===== src/rtl/latch_ex_mem.sv =====
// Execute-to-memory pipeline register.
// Carries the GPR and hi/lo write-back results, the partial product and step
// count of two-cycle multiply-accumulate operations back to execute, and a
// saturating count of the bubbles inserted since reset.
module latch_ex_mem #(
    parameter int DATA_WIDTH           = 32,
    parameter int ADDRESS_WIDTH        = 5,
    parameter int COUNT_WIDTH          = 2,
    parameter int BUBBLE_COUNTER_WIDTH = 16
) (
    input  logic                            clock,
    input  logic                            reset,
    input  logic                            stall_ex,
    input  logic                            stall_mem,
    input  logic                            flush,
    input  logic                            ex_register_write_enable,
    input  logic [ADDRESS_WIDTH-1:0]        ex_register_write_address,
    input  logic [DATA_WIDTH-1:0]           ex_register_write_data,
    input  logic                            ex_register_hi_write_enable,
    input  logic [DATA_WIDTH-1:0]           ex_register_hi_write_data,
    input  logic                            ex_register_lo_write_enable,
    input  logic [DATA_WIDTH-1:0]           ex_register_lo_write_data,
    input  logic [2*DATA_WIDTH-1:0]         ex_accumulate_data,
    input  logic [COUNT_WIDTH-1:0]          ex_accumulate_count,
    output logic                            mem_register_write_enable,
    output logic [ADDRESS_WIDTH-1:0]        mem_register_write_address,
    output logic [DATA_WIDTH-1:0]           mem_register_write_data,
    output logic                            mem_register_hi_write_enable,
    output logic [DATA_WIDTH-1:0]           mem_register_hi_write_data,
    output logic                            mem_register_lo_write_enable,
    output logic [DATA_WIDTH-1:0]           mem_register_lo_write_data,
    output logic [2*DATA_WIDTH-1:0]         accumulate_data,
    output logic [COUNT_WIDTH-1:0]          accumulate_count,
    output logic [BUBBLE_COUNTER_WIDTH-1:0] bubble_count
);

    // What the register does on the next rising edge.
    typedef enum logic [1:0] {
        ACT_CAPTURE,
        ACT_BUBBLE,
        ACT_HOLD,
        ACT_FLUSH
    } action_t;

    action_t action;

    // Data paths with disabled enables forced to zero before registering.
    logic [DATA_WIDTH-1:0] gated_write_data;
    logic [DATA_WIDTH-1:0] gated_hi_data;
    logic [DATA_WIDTH-1:0] gated_lo_data;

    // Next bubble count, holding at all-ones once saturated.
    logic [BUBBLE_COUNTER_WIDTH-1:0] bubble_count_next;

    // Decode the stall/flush controls in priority order; a downstream-only
    // stall cannot legally happen and is folded into hold.
    always_comb begin
        action = ACT_CAPTURE;
        if (flush)
            action = ACT_FLUSH;
        else if (stall_ex && !stall_mem)
            action = ACT_BUBBLE;
        else if (stall_ex || stall_mem)
            action = ACT_HOLD;
    end

    // Zero the data of any write whose enable is off.
    always_comb begin
        gated_write_data = '0;
        gated_hi_data    = '0;
        gated_lo_data    = '0;
        if (ex_register_write_enable)
            gated_write_data = ex_register_write_data;
        if (ex_register_hi_write_enable)
            gated_hi_data = ex_register_hi_write_data;
        if (ex_register_lo_write_enable)
            gated_lo_data = ex_register_lo_write_data;
    end

    // Saturating increment of the bubble counter.
    always_comb begin
        bubble_count_next = bubble_count;
        if (bubble_count != '1)
            bubble_count_next = bubble_count + 1'b1;
    end

    // Pipeline register state update.
    always_ff @(posedge clock or posedge reset) begin
        if (reset) begin
            mem_register_write_enable    <= 1'b0;
            mem_register_write_address   <= '0;
            mem_register_write_data      <= '0;
            mem_register_hi_write_enable <= 1'b0;
            mem_register_hi_write_data   <= '0;
            mem_register_lo_write_enable <= 1'b0;
            mem_register_lo_write_data   <= '0;
            accumulate_data              <= '0;
            accumulate_count             <= '0;
            bubble_count                 <= '0;
        end else begin
            case (action)
                ACT_FLUSH: begin
                    mem_register_write_enable    <= 1'b0;
                    mem_register_write_address   <= '0;
                    mem_register_write_data      <= '0;
                    mem_register_hi_write_enable <= 1'b0;
                    mem_register_hi_write_data   <= '0;
                    mem_register_lo_write_enable <= 1'b0;
                    mem_register_lo_write_data   <= '0;
                    accumulate_data              <= '0;
                    accumulate_count             <= '0;
                end
                ACT_BUBBLE: begin
                    mem_register_write_enable    <= 1'b0;
                    mem_register_write_address   <= '0;
                    mem_register_write_data      <= '0;
                    mem_register_hi_write_enable <= 1'b0;
                    mem_register_hi_write_data   <= '0;
                    mem_register_lo_write_enable <= 1'b0;
                    mem_register_lo_write_data   <= '0;
                    accumulate_data              <= ex_accumulate_data;
                    accumulate_count             <= ex_accumulate_count;
                    bubble_count                 <= bubble_count_next;
                end
                ACT_HOLD: begin
                    // every register keeps its value
                end
                default: begin
                    mem_register_write_enable    <= ex_register_write_enable;
                    mem_register_write_address   <= ex_register_write_address;
                    mem_register_write_data      <= gated_write_data;
                    mem_register_hi_write_enable <= ex_register_hi_write_enable;
                    mem_register_hi_write_data   <= gated_hi_data;
                    mem_register_lo_write_enable <= ex_register_lo_write_enable;
                    mem_register_lo_write_data   <= gated_lo_data;
                    accumulate_data              <= '0;
                    accumulate_count             <= '0;
                end
            endcase
        end
    end

endmodule


===== config.mk =====
export PLATFORM = ihp-sg13g2
export DESIGN_NAME = latch_ex_mem
export DESIGN_NICKNAME = d
export VERILOG_FILES = /design/src/rtl/latch_ex_mem.sv
export SDC_FILE = /design/constraint.sdc
export NUM_CORES = 1
export LEC_CHECK = 0
export BUFFER_PORTS_ARGS = -buffer_cell sg13g2_buf_2
export CORE_MARGIN = 22
export CORE_UTILIZATION = 48
export CTS_CLUSTER_DIAMETER = 120
export CTS_CLUSTER_SIZE = 5
export DETAILED_ROUTE_END_ITERATION = 12
export PLACE_DENSITY_LB_ADDON = 0.1
export SLEW_MARGIN = 0
export SYNTH_ARGS = -nofsm -noshare
export SYNTH_HDL_FRONTEND = slang
export SYNTH_SLANG_ARGS = --single-unit

===== constraint.sdc =====
create_clock -name clock -period 5.39 [get_ports clock]
set_input_delay 0.539 -clock clock [delete_from_list [all_inputs] [get_ports clock]]
set_output_delay 0.539 -clock clock [all_outputs]
set_load 0.03 [all_outputs]

==> results of run 1 <==
## where the power goes
part | internal, mW | switching [mW]
sequential | 1.95 | 0.0346
combinational | 0.0933 | 0.147
clock | 0.883 | 0.415
total | 2.92 | 0.596
## state kept, by name, indices dropped and copies added, names as in the netlist
register and flops:
bubble_count 16, mem_register_hi_write_enable 1, accumulate_data 64, mem_register_write_enable 1, mem_register_write_data 32, accumulate_count 2, mem_register_lo_write_enable 1, mem_register_lo_write_data 32
mem_register_write_address 5, mem_register_hi_write_data 32
## logic make-up (layout without fill, tap and decap cells)
logic type | after synthesis | in the layout
compound gates | 179 | 179
flops | 186 | 186
simple gates | 52 | 52
mux | 4 | 4
buf+inv | 211 | 661
xor+xnor | 7 | 7
## through the flow
step | utilization (%) | area (sq um) | power, mW
2_1_floorplan | - | 13100 | 2.138
3_3_place_gp | 61.63 | 16490 | 2.235
3_5_place_dp | 61.63 | 16490 | 2.238
4_1_cts | 67.37 | 18030 | 3.538
5_1_grt | 67.37 | 18030 | 3.619
6_report | 67.37 | 18030 | 3.519
## layer usage
| layer | part of all wire [%] | vias to the layer above | GRT usage, % |
|---|---|---|---|
| Metal1 | - | 3199 | - |
| Metal2 | 49 | 2832 | 23.33 |
| Metal3 | 48 | 105 | 17.44 |
| Metal4 | 3.2 | 5 | 0.2793 |
| Metal5 | 0.023 | - | 0 |
## critical path: stages
cell and delay [ns]:
buf_2 0.06, nor2b_1 0.29, buf_1 0.23, buf_1 0.20, buf_1 0.19, buf_1 0.16, buf_1 0.14, buf_1 0.13
buf_1 0.17, a22oi_1 0.10, inv_1 0.04
## cells in the mapped netlist (2+ instances only)
| cell | count | area share, % |
|---|---|---|
| dfrbpq_1 | 186 | 70 |
| a22oi_1 | 167 | 14 |
| inv_1 | 166 | 6.9 |
| buf_2 | 25 | 1.7 |
| buf_1 | 14 | 0.78 |
| nor2_1 | 11 | 0.61 |
| a21oi_1 | 7 | 0.49 |
| nand3_1 | 7 | 0.49 |
| nand2_1 | 6 | 0.33 |
| nand4_1 | 6 | 0.50 |
| xor2_1 | 5 | 0.55 |
| and2_1 | 4 | 0.28 |
| buf_8 | 4 | 0.72 |
| mux2_1 | 4 | 0.55 |
| nor4_2 | 4 | 0.67 |
| a21o_1 | 3 | 0.29 |
| nand2b_1 | 3 | 0.21 |
| nor3_1 | 3 | 0.21 |
| buf_4 | 2 | 0.22 |
| nor4_1 | 2 | 0.17 |
| o21ai_1 | 2 | 0.14 |
| or2_1 | 2 | 0.14 |
| xnor2_1 | 2 | 0.22 |
## worst paths after layout
check	start	endpoint	slack [ns]	cells after the start
max	stall_mem	mem_register_hi_write_data[5]	3.38	11
min	bubble_count[12]	bubble_count[12]	0.29	1
max reg2reg	bubble_count[10]	bubble_count[5]	4.13	4
min reg2reg	bubble_count[12]	bubble_count[12]	0.29	1
max in group asynchronous	reset	mem_register_lo_write_data[23]	3.77	7
min in group asynchronous	reset	accumulate_data[44]	0.47	2
## area by class of cell
type / instances / area, sq um
timing repair buffer: 440 / 3847
clock inverter: 6 / 32.66
multi-input combinational: 242 / 2631
fill: 1254 / 8731
sequential: 186 / 9112
clock buffer: 49 / 1504
inverter: 166 / 903.6
==> metrics.csv, run 1 <==
metric,value,unit
outcome,"complete, but fails checks",
violations,fanout limit,
ant_nets,0,
syn-instance-count,639,
timing.final.ws_setup,3.383,ns
ys_seq_area_share,69.60,%
ctsResizeCount,0,
max_freq,498.2,MHz
start_util,48.95,%
final_nets,1260,
slew_headroom,84.39,%
synth_mux_area_share,0.5544,%
drive_gt1_share,38.02,%
leakage,684.2,nW
antenna_found_initial,0,
critPathCaptureType,flop,
postCtsSetupBuffers,0,
drv_fanout,1,
antennaDiodeCount,0,
grt_max_degree,17,
cp.required,5.64,ns
skew,0.001311,ns
synth_cell_type_count,27,
dieArea,43760,sq um
rsz0062_at_grt,false,
die_h,209.2,microns
yosys_warnings,1,
cts_tree,built,
grt_pass1_wl,49100,microns
dp_hpwl,28120,microns
placed_cells,1034,
path_class,in -> reg,
cts_buffer_depth,3,
syn_area_per_cell,20.50,sq um
die_x,209.2,microns
critPathMaxFanout,8,
ctsHoldBuffers,0,
fin_crit,2.007,ns
vias_per_cell,5.639,
routabilityCongestion,0.6350,
synth_seq_cells,186,
metal2_length,16580,microns
clk_latency,0.37,ns
tightest_slew,0.3915,ns
design.portCount,361,
layout_common_cells,"buf_2 (360), dfrbpq_1 (186), inv_1 (172)",
grt-ovfl-total,0,
syn-num-nets,814,
wl_per_cell,31.30,microns
cap_violations,0,
placement_rows,43,
hp-class,reg -> reg,
yosys_most_used_dff,dfrbpq_1,
synth-xor-area-share,0.7761,%
worstSetupStartpointType,input port,
synth-simple-area-share,3.964,%
cts_root_buf,buf_8,
io_buffers,360,
fin_crit_sh,37.24,%
synth_compound_area_share,14.75,%
num_vias,6141,
syn_area,13100,sq um
ir_worst_vdd,2.371,mV
drc,0,
synth_comb_area_leader,compound AO/OA/AOI/OAI gates,
tap-cell-count,0,
drv_slew,0,
core_area,26760,sq um
final_common_cell,buf_2,
area_growth,37.65,%
pre_cts_slack,2.990,ns
drt_iter0_drc,275,
setup_violations,0,
grtUsageTotal,10.11,%
critical_path_arrival,2.26,ns
first_global_vias,6534,
htreeDepth,5,
hold_violations,0,
metal4_length,1104,microns
finalWirelength,34090,microns
firstDrtPassIters,4,
dr_wl_metal3,16390,microns
numCtsBuffers,49,
clock-sinks,186,
finalHoldWorstSlack,0.2879,ns
final.setup.tns,0,ns
clk_transition_reported_paths,0.03,ns
powerDensity,195.2,nW/um^2
final_cell_count_no_fill,1089,
Note: power is estimated with default switching activity, not from simulation.
==> run 2, diff against run 1 <==
--- a/config.mk
+++ b/config.mk
@@ -7,7 +7,7 @@
 export LEC_CHECK = 0
 export BUFFER_PORTS_ARGS = -buffer_cell sg13g2_buf_2
 export CORE_MARGIN = 22
-export CORE_UTILIZATION = 48
+export CORE_UTILIZATION = 43
 export CTS_CLUSTER_DIAMETER = 120
 export CTS_CLUSTER_SIZE = 5
 export DETAILED_ROUTE_END_ITERATION = 12
==> constraint.sdc (replaced) <==
create_clock -name clock -period 1.65 [get_ports clock]
set_input_delay 0.165 -clock clock [delete_from_list [all_inputs] [get_ports clock]]
set_output_delay 0.165 -clock clock [all_outputs]
set_load 0.03 [all_outputs]
==> run 2 against run 1 <==
The flow still finishes with violations (fanout limit). Hold slack worse by 0.20 ns. Via count up 17%. Critical path depth down 7. Total power rose to 3.4 times the previous value. Sequential share of layout area down 7.1 points. Sequential power rose to 3.3 times the previous value. Critical endpoint is now bubble_count[10]. Clock skew up 0.0038 ns. First-iteration DRC count up 110%. Critical path type is now reg -> reg. Register-to-register slack worse by 3.7 ns. Die area up 9.1%. Worst setup slack worse by 2.9 ns. Flip-flop and latch count unchanged.
==> metrics.csv, run 2 (synthesis gave the netlist of run 1 again) <==
metric,value,unit
skew,0.005091,ns
leakage,752.0,nW
start_util,44.19,%
cp.required,1.90,ns
outcome,"complete, but fails checks",
ctsResizeCount,0,
htreeDepth,5,
design.portCount,361,
clk_latency,0.37,ns
antennaDiodeCount,0,
drv_fanout,1,
area_growth,60.29,%
firstDrtPassIters,5,
grt-ovfl-total,0,
grt_max_degree,17,
cts_root_buf,buf_8,
worstSetupStartpointType,flop,
drive_gt1_share,33.59,%
vias_per_cell,5.625,
tightest_slew,0.4753,ns
clk_transition_reported_paths,0.03,ns
slew_headroom,81.04,%
critical_path_arrival,1.43,ns
die_x,218.5,microns
largest_reg_flops,64,
numCtsBuffers,49,
drv_slew,0,
power,11.84,mW
hold_violations,0,
die_h,218.5,microns
antenna_found_initial,0,
fin_crit_sh,71.67,%
placed_cells,1055,
dp_hpwl,29460,microns
metal4_length,1711,microns
drc,0,
drt_iter0_drc,581,
fin_crit,1.183,ns
grtUsageTotal,11.22,%
finalHoldWorstSlack,0.08929,ns
ir_worst_vdd,8.494,mV
cap_violations,0,
placement_rows,45,
final.setup.tns,0,ns
core_area,29640,sq um
hp-class,in -> reg,
critPathMaxFanout,6,
metal2_length,21060,microns
cts_tree,built,
final_common_cell,buf_2,
top_register,accumulate_data,
first_global_vias,7546,
final_cell_count_no_fill,1277,
tap-cell-count,0,
violations,fanout limit,
critPathCaptureType,flop,
io_buffers,360,
cts_buffer_depth,3,
setup_violations,0,
routabilityCongestion,0.6303,
finalWirelength,40920,microns
rsz0062_at_grt,false,
num_vias,7183,
layout_common_cells,"buf_2 (369), dfrbpq_1 (186), inv_1 (171)",
final_nets,1448,
dr_wl_metal3,18140,microns
ant_nets,0,
grt_pass1_wl,59530,microns
max_freq,845.6,MHz
path_class,reg -> reg,
powerDensity,563.8,nW/um^2
clock-sinks,186,
dieArea,47760,sq um
wl_per_cell,32.04,microns
==> run 2: worst paths after layout <==
kind | startpoint | to | slack [ns] | depth (start not counted)
worst max register to register | bubble_count[1] | bubble_count[10] | 0.47 | 4
worst min-delay path | stall_ex | bubble_count[1] | 0.09 | 4
worst max-delay path | bubble_count[1] | bubble_count[10] | 0.47 | 4
max in group asynchronous | reset | accumulate_data[58] | 1.01 | 5
worst min register to register | bubble_count[12] | bubble_count[12] | 0.29 | 1
min in group asynchronous | reset | bubble_count[5] | 0.17 | 3
==> run 2: layer usage <==
| metal | share of wire [%] | global-route usage [%] | up-vias |
|---|---|---|---|
| Metal1 | - | - | 3577 |
| Metal5 | 0.029 | 0 | - |
| Metal3 | 44 | 17.52 | 239 |
| Metal4 | 4.2 | 0.3889 | 4 |
| Metal2 | 51 | 28.20 | 3363 |
==> run 2: critical path, stage by stage, from the launching register on <==
cell and delay, ns:
dfrbpq_1 0.24, nand4_1 0.21, or4_1 0.30, nor4_2 0.18
xor2_1 0.13
==> run 2: layout make-up <==
class / count / area (sq um)
flip-flops and latches: 186 / 9112
clock buffers: 49 / 1504
inverters: 166 / 909.0
multi-input cells: 242 / 2631
repair buffers: 628 / 6806
clock inverters: 6 / 32.66
fillers: 1229 / 8644
==> run 2: through the flow <==
stage	instance area, sq um	setup slack [ns]	utilization, %
after floorplan	13100	0.4602	-
after global placement	16730	0.2246	56.45
after detailed placement	16730	0.2170	56.45
after CTS	20990	0.4521	70.84
after global routing	20990	0.3175	70.84
final	20990	0.4674	70.84
==> run 2: what timing repair did <==
action | 4_1_cts | 5_1_grt
setup buffers | 0 | 0
hold buffers | 167 | 0
endpoints found under the hold margin | 167 | 0
setup endpoints to repair | 0 | 0
==> run 2: report_power, final <==
group / internal (mW) / switching (mW) / total (mW)
combinational: 0.530 / 0.558 / 1.09
clock: 2.89 / 1.39 / 4.28
sequential: 6.36 / 0.112 / 6.47
total: 9.77 / 2.06 / 11.8
==> run 3, diff against run 2 <==
==> constraint.sdc (replaced) <==
create_clock -name clock -period 1 [get_ports clock]
set_input_delay 0.1 -clock clock [delete_from_list [all_inputs] [get_ports clock]]
set_output_delay 0.1 -clock clock [all_outputs]
set_load 0.03 [all_outputs]
==> run 3 against run 2 <==
Non-clock buffer count up 50. The flow finishes with violations (fanout limit, setup timing). Cell count up 4.0%. Count of clock-buffer cells in the layout up 1. Largest power group unchanged.
==> metrics.csv, run 3 (synthesis gave the netlist of run 1 again) <==
metric,value,unit
outcome,"complete, but fails checks",
violations,"fanout limit, setup timing",
fillers,1118,
powerDensity,896.0,nW/um^2
hold_start,stall_ex,
tightest_slew,0.2314,ns
switchingPower,3.517,mW
finalWirelength,42960,microns
rsz0062_at_grt,true,
place_area,17630,sq um
design_area,22140,sq um
routabilityCongestion,0.6281,
critPathCaptureType,flop,
final.setup.tns,-0.1907,ns
metal4_length,2104,microns
wl_per_cell,32.35,microns
max_freq,960.7,MHz
top_register,accumulate_data,
ant_nets,0,
highest_layer,Metal5,
p_int,16.32,mW
timing.final.ws_setup,-0.04088,ns
worstHoldEndpoint,bubble_count[1],
crit_chain,"nand4_1, or4_1, nor4_2, xor2_1",
slowest_stage,or4_1,
design.portCount,361,
core_area,29640,sq um
num_vias,7551,
numCtsBuffers,49,
die_x,218.5,microns
worstSetupStartpointType,flop,
grt_max_degree,17,
final_nets,1498,
antenna_found_initial,0,
clockPowerShare,36.0,%
cts_buffer_depth,3,
hp-class,in -> reg,
setup_violations,8,
critical_path_arrival,1.29,ns
drive_gt1_share,38.40,%
largest_reg_flops,64,
comb_power_share,10.5,%
critPathMaxFanout,5,
finalHoldWorstSlack,0.03077,ns
antennaDiodeCount,0,
cts_tree,built,
drv_slew,0,
dr_wl_metal3,18370,microns
dp_hpwl,29330,microns
path_buf_inv,0,
placement_rows,45,
final_common_cell,buf_2,
drc,0,
utilization,74.71,%
reg2regPathDepth,4,
metal2_length,22430,microns
cp.required,1.24,ns
dieArea,47760,sq um
hold_violations,0,
layout_common_cells,"buf_2 (393), dfrbpq_1 (180), dlygate4sd3_1 (173)",
cts_root_buf,buf_8,
slew_headroom,90.77,%
first_global_vias,7864,
regArea,9123,sq um
die_h,218.5,microns
switching_share,17.73,%
fin_crit,1.041,ns
r2r_end,bubble_count[11],
io_buffers,360,
tap-cell-count,0,
path_class,reg -> reg,
area_growth,69.05,%
leakage,720.3,nW
slowest_delay,0.27,ns
crit_family,simple AND/OR/NAND/NOR gates,
drv_fanout,1,
clock-sinks,186,
vias_per_cell,5.686,
r2r_start,bubble_count[0],
htreeDepth,5,
cap_violations,0,
clk_transition_reported_paths,0.03,ns
seqPwrFrac,53.5,%
start_util,44.19,%
multi_input_area,2694,sq um
grtUsageTotal,11.81,%
skew,0.004248,ns
ir_worst_vdd,11.35,mV
grt_pass1_wl,62560,microns
drt_iter0_drc,453,
rrSetupSlack,-0.04,ns
grt-ovfl-total,0,
clk_latency,0.37,ns
firstDrtPassIters,5,
fin_crit_sh,104.1,%
power,19.84,mW
holdPathStages,4,
[run 3: cell types whose count changed in the layout (fill, tap and decap cells not counted), moves of 6 or more]
cell and change:
buf_1 -19, buf_2 +24, buf_4 +6, buf_8 +34, dfrbpq_1 -6, dfrbpq_2 +6
dlygate4sd3_1 +6
[run 3: final cells by class]
class	count	share of cell area [%]
sequential	186	41.20
inverter	166	4.138
multi-input combinational	242	12.17
timing repair buffer	678	35.52
clock buffer	50	6.826
clock inverter	6	0.1475
[run 3: power groups by stage]
| stage | logic (mW) | registers, mW | clock network [mW] |
|---|---|---|---|
| 5_1_grt | 2.24 | 10.6 | 7.50 |
| 3_5_place_dp | 1.60 | 10.7 | 0 |
| 2_1_floorplan | 0.428 | 11.0 | 0 |
| 4_1_cts | 2.04 | 10.6 | 7.15 |
| 6_report | 2.09 | 10.6 | 7.14 |
| 3_3_place_gp | 1.59 | 10.7 | 0 |
[run 3: tightest hold or removal path, delay by kind of cell]
| kind | cells | cell delay (ns) |
|---|---|---|
| xor gates and xnor gates | 1 | 0.06 |
| buffers and inverters | 1 | 0.09 |
| and+or+nand+nor | 2 | 0.10 |
[run 3: per-layer routing]
layer | global-route usage [%] | vias to the layer above
Metal5 | 0.06539 | -
Metal2 | 29.87 | 3610
Metal4 | 0.9536 | 2
Metal1 | - | 3692
Metal3 | 17.82 | 247
[run 3: how the worst max path moves through the flow]
stage	depth (start not counted)	endpoint	slack [ns]	startpoint
3_5_place_dp	9	mem_register_write_data[1]	-0.18	stall_mem
2_1_floorplan	6	bubble_count[11]	-0.15	bubble_count[0]
5_1_grt	4	bubble_count[11]	-0.12	bubble_count[3]
4_1_cts	4	bubble_count[11]	-0.04	bubble_count[0]
3_3_place_gp	4	bubble_count[12]	-0.05	bubble_count[4]
6_report	4	bubble_count[11]	-0.04	bubble_count[0]
[run 3: timing repair]
action                                 CTS  global route
pin swaps                                6            13
endpoints found under the hold margin  169             0
cloned                                   0             0
setup endpoints to repair                7            18
gates resized for setup                  1            17
hold buffers                           173             0
setup buffers                            2             6
[run 3: through the flow]
step	setup slack [ns]	instances
after global placement	-0.05193	1087
after CTS	-0.03977	1322
after detailed placement	-0.1811	1091
after global routing	-0.1159	1328
after floorplan	-0.1500	639
final	-0.04088	1328
